File: config.mk
export PLATFORM = ihp-sg13g2
export DESIGN_NAME = bit_serializer
export DESIGN_NICKNAME = d
export VERILOG_FILES = /design/src/rtl/serial_pkg.sv /design/src/rtl/bit_serializer.sv
export SDC_FILE = /design/constraint.sdc
export NUM_CORES = 1
export LEC_CHECK = 0
export BUFFER_PORTS_ARGS = -buffer_cell sg13g2_buf_2
export CORE_AREA = 18 18 81 84
export DETAILED_ROUTE_END_ITERATION = 16
export DIE_AREA = 0 0 99 102
export GPL_TIMING_DRIVEN = 1
export MAX_ROUTING_LAYER = Metal4
export PLACE_DENSITY = 0.52
export SLEW_MARGIN = 0
export SYNTH_ARGS = -nofsm -noshare
export SYNTH_HDL_FRONTEND = slang
export SYNTH_SLANG_ARGS = --single-unit
File: constraint.sdc
create_clock -name clk -period 1 [get_ports clk]
set_clock_uncertainty 0.15 [all_clocks]
set_input_delay 0.05 -clock clk [delete_from_list [all_inputs] [get_ports clk]]
set_output_delay 0.05 -clock clk [all_outputs]
set_load 0.01 [all_outputs]
File: src/rtl/serial_pkg.sv
// serial_pkg: state encoding and counter sizing shared by both ends of the serial link
package serial_pkg;
  typedef enum logic {IDLE, SHIFT} state_t;
  function automatic int cnt_width(input int w);
    return (w > 2) ? $clog2(w) : 1;
  endfunction
endpackage

File: src/rtl/bit_serializer.sv
// bit_serializer: accepts a word over valid/ready and shifts it out one registered bit per clock
module bit_serializer
  import serial_pkg::*;
#(
  parameter int WIDTH = 8,
  parameter bit MSB_FIRST = 1'b1
) (
  input  logic             clk,
  input  logic             rst_i,
  input  logic [WIDTH-1:0] data_i,
  input  logic             valid_i,
  output logic             ready_o,
  output logic             bit_o,
  output logic             bit_valid_o,
  output logic             last_o
);
  localparam int CW = cnt_width(WIDTH);
  localparam logic [CW-1:0] TOP = CW'(WIDTH - 1);
  state_t state, state_d;
  logic [WIDTH-1:0] sreg, sreg_d;
  logic [CW-1:0] cnt, cnt_d;
  logic bit_d, load, done;
  function automatic logic head(input logic [WIDTH-1:0] w);
    return MSB_FIRST ? w[WIDTH-1] : w[0];
  endfunction
  function automatic logic [WIDTH-1:0] adv(input logic [WIDTH-1:0] w);
    return MSB_FIRST ? w << 1 : w >> 1;
  endfunction
  assign done = (state == SHIFT) && (cnt == '0);
  assign ready_o = (state == IDLE) || done;
  assign load = valid_i && ready_o;
  assign bit_valid_o = state == SHIFT;
  assign last_o = done;
  // the loaded word's head goes straight to bit_o, so the register holds what follows it
  always_comb begin
    state_d = load ? SHIFT : done ? IDLE : state;
    sreg_d = load ? adv(data_i) : (state == SHIFT) ? adv(sreg) : sreg;
    cnt_d = load ? TOP : (state == SHIFT && !done) ? cnt - CW'(1) : cnt;
    bit_d = load ? head(data_i) : (state == SHIFT && !done) ? head(sreg) : 1'b0;
  end
  always_ff @(posedge clk) begin
    if (rst_i) begin
      state <= IDLE;
      sreg <= '0;
      cnt <= '0;
      bit_o <= 1'b0;
    end else begin
      state <= state_d;
      sreg <= sreg_d;
      cnt <= cnt_d;
      bit_o <= bit_d;
    end
  end
`ifdef FORMAL
  am_data: assume property (@(posedge clk) (valid_i && !ready_o) |=> (!valid_i || $stable(data_i)));
  ap_load: assert property (@(posedge clk) disable iff (rst_i) load |=> bit_valid_o);
  ap_bit: assert property (@(posedge clk) disable iff (rst_i)
    (state == SHIFT && !done) |=> (bit_valid_o && bit_o == $past(head(sreg))));
  ap_rst: assert property (@(posedge clk) rst_i |=> (!bit_valid_o && !bit_o && ready_o && !last_o));
  cv_b2b: cover property (@(posedge clk) disable iff (rst_i) (done && valid_i) ##1 bit_valid_o);
`endif
endmodule

Yosys cells after proc, flatten, opt, wreduce, memory -nomap -nowiden
Cells that the tools add are included.

Add/subtract/negate cells: 1. Muxes and demuxes: 8. Bitwise logic cells: 1. Reductions and logical operators: 9.

Operators by type and width (count): $mux 8 (2); $mux 3 (2); $reduce_bool 2->1 (3); $mux 1 (4); $logic_and 1x1->1 (3); $logic_not 3->1 (1); $sub 3x1->3 const B (1); $logic_not 1->1 (1); $logic_or 1x1->1 (1); $not 1->1 (1).

Flip-flop bits (word level): 12. Input port bits: 11. Output and inout bits: 4. Word-level logic and storage cells: 23.

Depth between registers and ports, before layout
Gate-level depths: netlist (run 1).

Depth after elaboration: 6. Gate-level depth with buffers: 4.

Worst setup path before layout (run 1)
OpenSTA, ideal clock, no wires.

Kind: reg2reg. Start: reg cnt[0]. End: reg cnt[0]. Setup time: 138 ps. Arrival: 627 ps. Required time: 712 ps. Slack: 85 ps. Stages on the path, launching flop included: 5. Buffers on the path: 1. Period minus slack after synthesis: 915 ps. Path through: dfrbpq_1 -> or3_1 -> buf_4 -> nand2_2 -> a221oi_1.

Longest elaborated chain between the ends: 5. Elaborated cells on any way between the ends: 10.

Ends and longest elaborated chain: from (decl) (RTL line bit_serializer.sv:21) `logic [CW-1:0] cnt, cnt_d;`; from (signal assigned) (RTL line bit_serializer.sv:50) `cnt <= cnt_d;`; $logic_not 3->1 * (RTL line bit_serializer.sv:29) `assign done = (state == SHIFT) && (cnt == '0);`; $logic_and 1x1->1 * (RTL line bit_serializer.sv:29); $logic_or 1x1->1 * (RTL line bit_serializer.sv:30) `assign ready_o = (state == IDLE) || done;`; net ready_o (RTL line bit_serializer.sv:12) `output logic ready_o,`; $logic_and 1x1->1 * (RTL line bit_serializer.sv:31) `assign load = valid_i && ready_o;`; $mux 3 or $reduce_bool 2->1 (tied branches).

Mark *: on every way through the listed nets, which the timed path passes. The rest lies on a longest branch. The select of a mux whose other input is x is not followed. A chain may end at the register's enable or synchronous reset.

Final worst setup path (run 1)
Start: reg cnt[1]. End: out ready_o.

Longest elaborated chain between the ends: 3.

Ends and longest elaborated chain (RTL line): $logic_not 3->1 (bit_serializer.sv:29); $logic_and 1x1->1 (bit_serializer.sv:29); $logic_or 1x1->1 (bit_serializer.sv:30); to (decl) (bit_serializer.sv:12).

No other way between the ends.

==> results_dict.tcl, run 1 <==
set metrics [dict create \
    status "finished, violations left" \
    violations "negative setup slack" \
    hold_slack_ns 0.00498 \
    worstHoldStart "data_i[3]" \
    place.gp.congestion 0.600 \
    drv_cap 0 \
    internal_power_mw 0.884 \
    synth_ff_type "dfrbpq_1" \
    relSlewSlack_pct 94.1 \
    switching_share_pct 20.5 \
    dr_wl_metal4_microns 54 \
    postLayoutCoreUtil_pct 46.2 \
    max_freq_ghz 0.999 \
    grt_max_degree 9 \
    p_total_mw 1.11 \
    crit_family "simple AND/OR/NAND/NOR gates" \
    die_y_microns 102 \
    timing.rr.end "sreg[4]$_SDFFE_PP0P_" \
    seq_area_frac_synth_pct 43.1 \
    ff2ff_path_depth 5 \
    wirelength_mm 2.63 \
    cp_max_fo 4 \
    final_cell_count_no_fill 137 \
    leakage_nw 143 \
    r2r_slack_ns -0.001 \
    cp-start-kind "flop" \
    fillers 260 \
    syn_area_sq_um 1360 \
    rows 17 \
    finalInstanceArea_sq_um 1850 \
    synth_cell_types 26 \
    final_common_cell "buf_2" \
    holdPathStages 4 \
    netSwitchingPower_mw 0.228 \
    required_ns 0.80 \
    timing_hold_violations_final 0 \
    maxSlewViolCount 0 \
    worstMarginPinSlew_ns 0.148 \
    path_buf_inv 2 \
    multi_input_area_sq_um 677 \
    grt_pass1_vias 769 \
    postSynthAreaPerCell_sq_um 16.4 \
    power_frac_seq_pct 64.0 \
    period_share_pct 100 \
    dp_hpwl_mm 2.00 \
    final_nets 150 \
    cts_htree_levels 1 \
    rsz0062_at_grt "yes" \
    place_area_sq_um 1590 \
    critPathKind "reg2out" \
    coreArea_sq_um 4010 \
    antenna_left 0 \
    clock-root-buffer "buf_2" \
    cts_tree "built" \
    tns_ns -0.00158 \
    synth_cells 83 \
    clock_power_share_pct 14.7 \
    register_area_sq_um 593 \
    ios 15 \
    critPathSlowestCell "dfrbpq_2" \
    clk_pin_slew_worst_paths_ns 0.08 \
    portBuffers 14 \
    cp.arrival_ns 0.80 \
    dieArea_sq_um 10100 \
    slowest_delay_ns 0.21 \
    powerDensity_nw_per_um2 600 \
    routed-wl-metal3_mm 1.18 \
    firstDrtPassIters 4 \
    setup_violations 2 \
    critical_path.endpoint_type "output pin" \
    vias 748 \
    cts_buffers 3 \
    hold_end "sreg[4]$_SDFFE_PP0P_" \
    clk_latency_ns 0.17 \
    fin_ws_ns -0.00141 \
    avgRoutedWirePerCell_microns 19.2 \
    overflow 0 \
    area_growth_syn_to_layout_pct 35.9 \
    diodes 0 \
    grt_usage_pct 5.46 \
    drc 0 \
    layout-drive-gt1-share_pct 26.3 \
    mostFrequentLayoutCells "buf_2, buf_1, tiehi" \
    yosysWarnings 1 \
    clockBufferDepth 2 \
    grt_first_pass_wirelength_mm 4.43 \
    viasPerCell 5.46 \
    period_minus_slack_ns 1.00 \
    tap_cells 0 \
    drv_fanout 0 \
    r2r-start "cnt[1]$_SDFFE_PP0P_" \
    min_path_type "in2reg" \
    die_w_microns 99 \
    drt-metal2-wl_mm 1.39 \
    ir_drop_mv 2.79 \
    cp_cell_sequence "or3_1 -> buf_2 -> nand2_2 -> buf_8" \
    dp_slack_ns 0.0248 \
    clock_sinks 12 \
    dp_cells 117 \
    ys_seq_elements 12 \
    p_comb_share_pct 21.2 \
    drt_iter0_drc 50 \
    antenna_found_initial 0 \
    floorplan.initialDensity_pct 34.0 \
]
## what timing repair did
item	4_1_cts	5_1_grt
hold buffers	7	0
endpoints found under the hold margin	11	0
endpoints found under the setup margin	3	11
gates resized for setup	5	8
pin swaps	1	5
setup buffers	5	6
## how the worst max path moves through the flow
stage	from	end	slack [ns]	cells after the start
2_1_floorplan	cnt[0]$_SDFFE_PP0P_	cnt[0]$_SDFFE_PP0P_	0.08	4
3_3_place_gp	cnt[2]$_SDFFE_PP0P_	cnt[0]$_SDFFE_PP0P_	0.04	4
3_5_place_dp	cnt[2]$_SDFFE_PP0P_	cnt[0]$_SDFFE_PP0P_	0.02	4
4_1_cts	cnt[2]$_SDFFE_PP0P_	ready_o	-0.01	4
5_1_grt	cnt[1]$_SDFFE_PP0P_	last_o	-0.07	4
6_report	cnt[1]$_SDFFE_PP0P_	ready_o	-0.001	4
## power by group through the flow
stage          Sequential (mW)  Combinational [mW]  Clock [mW]
4_1_cts                  0.712               0.212       0.170
2_1_floorplan            0.722               0.130           0
6_report                 0.712               0.236       0.164
3_3_place_gp             0.725               0.181           0
3_5_place_dp             0.724               0.182           0
5_1_grt                  0.714               0.262       0.190
## cell type report
cell class / instances / share of cell area, %
sequential: 12 / 32.0
inverter: 3 / 0.881
clock buffer: 3 / 1.47
tie: 12 / 4.70
timing repair buffer: 45 / 24.5
multi-input combinational: 62 / 36.5
## tightest hold or removal path, stage by stage
cell     delay (ns)
buf_2          0.06
nand2_1        0.04
nand3_1        0.07
and4_1         0.09
## state kept, by name (all words and copies together) (netlist names)
| register | count |
|---|---|
| bit_valid_o | 1 |
| cnt | 3 |
| bit_o | 1 |
| sreg | 7 |
## layer usage
| metal | part of all wire (%) | global-route usage [%] |
|---|---|---|
| Metal4 | 2.1 | 0 |
| Metal3 | 45 | 6.73 |
| Metal2 | 53 | 9.31 |
| Metal5 | 0 | - |
## cells in the mapped netlist (2+ instances only)
master     n  area, sq um
mux2_1     4         72.6
and2_1     2         18.1
inv_1      3         16.3
nor3_1     8         72.6
dfrbpq_1  12          588
nand3_1    3         27.2
buf_2      2         18.1
a221oi_1   2         29.0
and3_1     2         25.4
a21oi_1    9         81.6
nand2b_1   5         45.4
and4_1     3         43.5
nor2_1     6         43.5
nand3b_1   4         50.8
o21ai_1    7         63.5
## logic make-up after synthesis
family	Yosys count	synth area share, %
compound gates	19	13.7
simple gates	39	28.7
mux	4	5.32
other cells	1	0.532
flops	12	43.1
buf+inv	8	8.64
Note: power is estimated with default switching activity, not from simulation.
==> run 2, diff against run 1 <==
Settings changed: MAX_ROUTING_LAYER Metal4 to unset, SKIP_LAST_GASP set to 1.
==> run 2 against run 1 <==
The run now ends clean. Power hardly changed. Sequential share of layout area is 0.12 points lower. Fmax is 0.23% higher. Hold slack worse by 0.0017 ns. Highest routed layer unchanged.
==> results_dict.tcl, run 2 (synthesis gave the netlist of run 1 again) <==
set metrics [dict create \
    status "finished, final reports clean" \
    slowest_delay_ns 0.21 \
    clk_pin_slew_worst_paths_ns 0.08 \
    cp_max_fo 4 \
    timing_hold_violations_final 0 \
    final_common_cell "buf_2" \
    floorplan.initialDensity_pct 34.0 \
    antenna_found_initial 0 \
    cp-start-kind "flop" \
    fin_ws_ns 0.000932 \
    overflow 0 \
    die_w_microns 99 \
    ir_drop_mv 2.79 \
    worstHoldStart "data_i[3]" \
    clock_sinks 12 \
    maxSlewViolCount 0 \
    worstMarginPinSlew_ns 0.148 \
    portBuffers 14 \
    r2r_slack_ns 0.0009 \
    grt_pass1_vias 757 \
    regMostFlops "sreg" \
    postLayoutCoreUtil_pct 46.4 \
    required_ns 0.91 \
    relSlewSlack_pct 94.1 \
    grt_first_pass_wirelength_mm 4.41 \
    rows 17 \
    clockBufferDepth 2 \
    clock-root-buffer "buf_2" \
    coreArea_sq_um 4010 \
    period_share_pct 99.9 \
    cts_buffers 3 \
    leakage_nw 142 \
    critPathSlowestCell "dfrbpq_2" \
    hold_slack_ns 0.00326 \
    drv_fanout 0 \
    cts_tree "built" \
    min_path_type "in2reg" \
    mostFrequentLayoutCells "buf_2, buf_1, tiehi" \
    diodes 0 \
    largest_registers "sreg: 7 flops, cnt: 3 flops" \
    tap_cells 0 \
    routed-wl-metal3_mm 1.18 \
    clk_latency_ns 0.17 \
    powerDensity_nw_per_um2 598 \
    cp_cell_sequence "or3_1 -> buf_2 -> buf_1 -> nand3b_1 -> and4_1" \
    vias 743 \
    antenna_left 0 \
    drc 0 \
    dieArea_sq_um 10100 \
    critical_path.endpoint_type "flop" \
    dp_hpwl_mm 2.00 \
    r2r-start "cnt[1]$_SDFFE_PP0P_" \
    final_cell_count_no_fill 138 \
    dr_wl_metal4_microns 64 \
    crit_start "cnt[1]$_SDFFE_PP0P_" \
    area_growth_syn_to_layout_pct 36.4 \
    tns_ns 0 \
    grt_usage_pct 3.94 \
    max_freq_ghz 1.00 \
    setup_violations 0 \
    drt_iter0_drc 50 \
    wirelength_mm 2.63 \
    critPathKind "reg2reg" \
    cts_htree_levels 1 \
    largest_reg_flops 7 \
    avgRoutedWirePerCell_microns 19.0 \
    place.gp.congestion 0.486 \
    cp.arrival_ns 0.91 \
    period_minus_slack_ns 0.999 \
    dp_cells 117 \
    grt_max_degree 9 \
    die_y_microns 102 \
    layout-drive-gt1-share_pct 26.1 \
    dp_slack_ns 0.0248 \
    drt-metal2-wl_mm 1.38 \
    drv_cap 0 \
    rsz0062_at_grt "yes" \
    firstDrtPassIters 4 \
    final_nets 151 \
    ios 15 \
    viasPerCell 5.38 \
]
run 2: cell types whose count changed in the layout (fill, tap and decap cells not counted):
cell   change
buf_1      +1
run 2: final timing paths:
path / endpoint / cells past startpoint
min reg2reg: bit_o$_SDFF_PP0_ / 2
min: sreg[4]$_SDFFE_PP0P_ / 3
max: sreg[4]$_SDFFE_PP0P_ / 5
max reg2reg: sreg[4]$_SDFFE_PP0P_ / 5
run 2: per-layer routing:
| layer | part of all wire [%] | up-vias | track usage [%] |
|---|---|---|---|
| Metal5 | 0 | - | 0 |
| Metal1 | - | 407 | - |
| Metal2 | 53 | 326 | 9.21 |
| Metal3 | 45 | 10 | 6.76 |
| Metal4 | 2.4 | 0 | 0 |
run 2: worst max-delay path, delay by kind of cell (launching register included):
family | cells | cell delay (ns)
buffers and inverters | 2 | 0.17
DFF | 1 | 0.21
and+or+nand+nor | 3 | 0.36
run 2: final cells by class:
cell class | instances | area, sq um
tie cells | 12 | 87.1
clock buffers | 3 | 27.2
inverters | 3 | 16.3
repair buffers | 46 | 461
multi-input cells | 62 | 677
flip-flops and latches | 12 | 593
fillers | 261 | 2150
run 2: stage by stage:
step	cell area, sq um	power (mW)
floorplan	1440	0.852
global placement	1590	0.906
detailed placement	1590	0.906
CTS	1770	1.09
global route	1860	1.17
finish	1860	1.11
run 2: power breakdown:
part / total, mW / switching (mW) / internal [mW]
combinational: 0.237 / 0.109 / 0.128
sequential: 0.712 / 0.0159 / 0.696
clock: 0.164 / 0.104 / 0.0604
run 2: timing repair:
action,4_1_cts,5_1_grt
setup buffers,5,7
resized for setup,5,8
setup endpoints to repair,3,11
cloned,0,0
pin swaps,1,4
hold buffers,7,0
hold endpoints to repair,11,0
==> run 3, diff against run 2 <==
Settings changed: REMOVE_ABC_BUFFERS set to 1, TNS_END_PERCENT set to 30.
==> run 3 against run 2 <==
Hold slack better by 0.024 ns. Routed wire length is 0.61% higher. Via count is 4.4% lower. Highest routed layer unchanged. Critical endpoint unchanged. Flip-flop and latch count stayed put. Final cell count is 4.3% lower. Power is 0.20% higher. Register-to-register slack better by 0.02 ns. Design area is 0.88% lower. Combinational power hardly changed. Clock-buffer cell count stayed put.
==> results_dict.tcl, run 3 (synthesis gave the netlist of run 1 again) <==
set metrics [dict create \
    critical_path.endpoint_type "flop" \
    relSlewSlack_pct 93.4 \
    leakage_nw 144 \
    firstDrtPassIters 4 \
    rsz0062_at_grt "yes" \
    area_growth_syn_to_layout_pct 35.2 \
    grt_pass1_vias 753 \
    avgRoutedWirePerCell_microns 20.0 \
    ff2ff_path_depth 5 \
    min_path_type "in2reg" \
    holdPathStages 4 \
    drv_fanout 0 \
    cp_max_fo 5 \
    portBuffers 14 \
    overflow 0 \
    fillers 260 \
    wirelength_mm 2.64 \
    vias 710 \
    ios 15 \
    floorplan.initialDensity_pct 34.0 \
    clock-root-buffer "buf_2" \
    drc 0 \
    worstHoldStart "rst_i" \
    setup_violations 0 \
    grt_max_degree 9 \
    place.gp.congestion 0.451 \
    r2r_slack_ns 0.02 \
    tap_cells 0 \
    grt_usage_pct 3.92 \
    clk_latency_ns 0.17 \
    place_area_sq_um 1610 \
    grt_first_pass_wirelength_mm 4.40 \
    required_ns 0.91 \
    drv_cap 0 \
    timing.rr.end "sreg[4]$_SDFFE_PP0P_" \
    worstMarginPinSlew_ns 0.164 \
    slowest_delay_ns 0.21 \
    period_minus_slack_ns 0.982 \
    cp.arrival_ns 0.90 \
    powerDensity_nw_per_um2 604 \
    dp_cells 115 \
    diodes 0 \
    status "finished, final reports clean" \
    final_common_cell "buf_2" \
    cts_tree "built" \
    rows 17 \
    r2r-start "cnt[2]$_SDFFE_PP0P_" \
    coreArea_sq_um 4010 \
    dieArea_sq_um 10100 \
    critPathKind "reg2reg" \
    drt_iter0_drc 38 \
    mostFrequentLayoutCells "buf_2, tiehi, a21oi_1, dfrbpq_1, dlygate4sd3_1" \
    clockBufferDepth 2 \
    die_w_microns 99 \
    hold_end "sreg[7]$_SDFFE_PP0P_" \
    largest_registers "sreg: 7 flops, cnt: 3 flops" \
    timing_hold_violations_final 0 \
    cts_buffers 3 \
    dp_hpwl_mm 1.99 \
    ir_drop_mv 2.58 \
    finalInstanceArea_sq_um 1850 \
    die_y_microns 102 \
    clock_sinks 12 \
    final_nets 145 \
    period_share_pct 98.2 \
    largest_reg_flops 7 \
    antenna_found_initial 0 \
    antenna_left 0 \
    max_freq_ghz 1.02 \
    cp-start-kind "flop" \
    cts_htree_levels 1 \
    clk_pin_slew_worst_paths_ns 0.08 \
    regMostFlops "sreg" \
    critPathSlowestCell "dfrbpq_2" \
    final_cell_count_no_fill 132 \
    layout-drive-gt1-share_pct 25.8 \
    maxSlewViolCount 0 \
    cp_cell_sequence "or3_1 -> buf_8 -> buf_1 -> nand3b_1 -> and4_1" \
    viasPerCell 5.38 \
]
==> run 3: cell types whose count changed in the layout (fill, tap and decap cells not counted), sizes merged <==
cell	previous run	this run
buf	42	34
dlygate4sd3	7	9
==> run 3: cell type report <==
class | count | area, sq um | share of cell area (%)
clock buffer | 3 | 27.2 | 1.47
inverter | 3 | 18.1 | 0.983
multi-input combinational | 62 | 655 | 35.5
sequential | 12 | 593 | 32.2
tie | 12 | 87.1 | 4.72
timing repair buffer | 40 | 464 | 25.2
==> run 3: worst max-delay path by stage <==
stage	from	endpoint	slack (ns)	cells past startpoint
6_report	cnt[2]$_SDFFE_PP0P_	sreg[4]$_SDFFE_PP0P_	0.02	5
5_1_grt	cnt[0]$_SDFFE_PP0P_	sreg[4]$_SDFFE_PP0P_	-0.02	5
4_1_cts	cnt[1]$_SDFFE_PP0P_	ready_o	0.008	4
3_5_place_dp	cnt[2]$_SDFFE_PP0P_	sreg[3]$_SDFFE_PP0P_	0.07	4
3_3_place_gp	cnt[2]$_SDFFE_PP0P_	sreg[3]$_SDFFE_PP0P_	0.09	4
2_1_floorplan	bit_valid_o$_SDFFE_PP0P_	sreg[3]$_SDFFE_PP0P_	0.04	3
==> run 3: metal layers <==
layer,up-vias,track usage (%),wire (microns)
Metal1,392,-,-
Metal2,310,10.3,1510
Metal3,8,5.83,1080
Metal4,0,0,57
Metal5,-,0,0
==> run 3: through the flow <==
stage / setup slack (ns) / utilization, % / hold slack [ns] / TNS (ns) / power [mW]
floorplan: 0.0373 / - / -0.0473 / 0 / 0.823
global placement: 0.0865 / 40.3 / 0.0874 / 0 / 0.923
detailed placement: 0.0733 / 40.3 / 0.0823 / 0 / 0.924
CTS: 0.00820 / 45.6 / 0.0114 / 0 / 1.12
global route: -0.0212 / 46.0 / 0.0418 / -0.0613 / 1.17
finish: 0.0176 / 46.0 / 0.0270 / 0 / 1.12
==> run 3: what timing repair did <==
item	CTS	global route
gates cloned	0	0
pin swaps	1	2
resized for setup	4	4
hold buffers	9	0
hold endpoints to repair	11	0
endpoints found under the setup margin	2	7
setup buffers	4	1
==> run 3: critical path, delay by kind of cell, from the launching register on <==
kind	cells	cell delay [ns]
flops	1	0.21
simple gates	3	0.34
buf+inv	2	0.18
==> run 3: power breakdown <==
part | total, mW | switching (mW) | internal, mW
logic | 0.238 | 0.105 | 0.133
clock network | 0.165 | 0.104 | 0.0604
registers | 0.713 | 0.0168 | 0.696
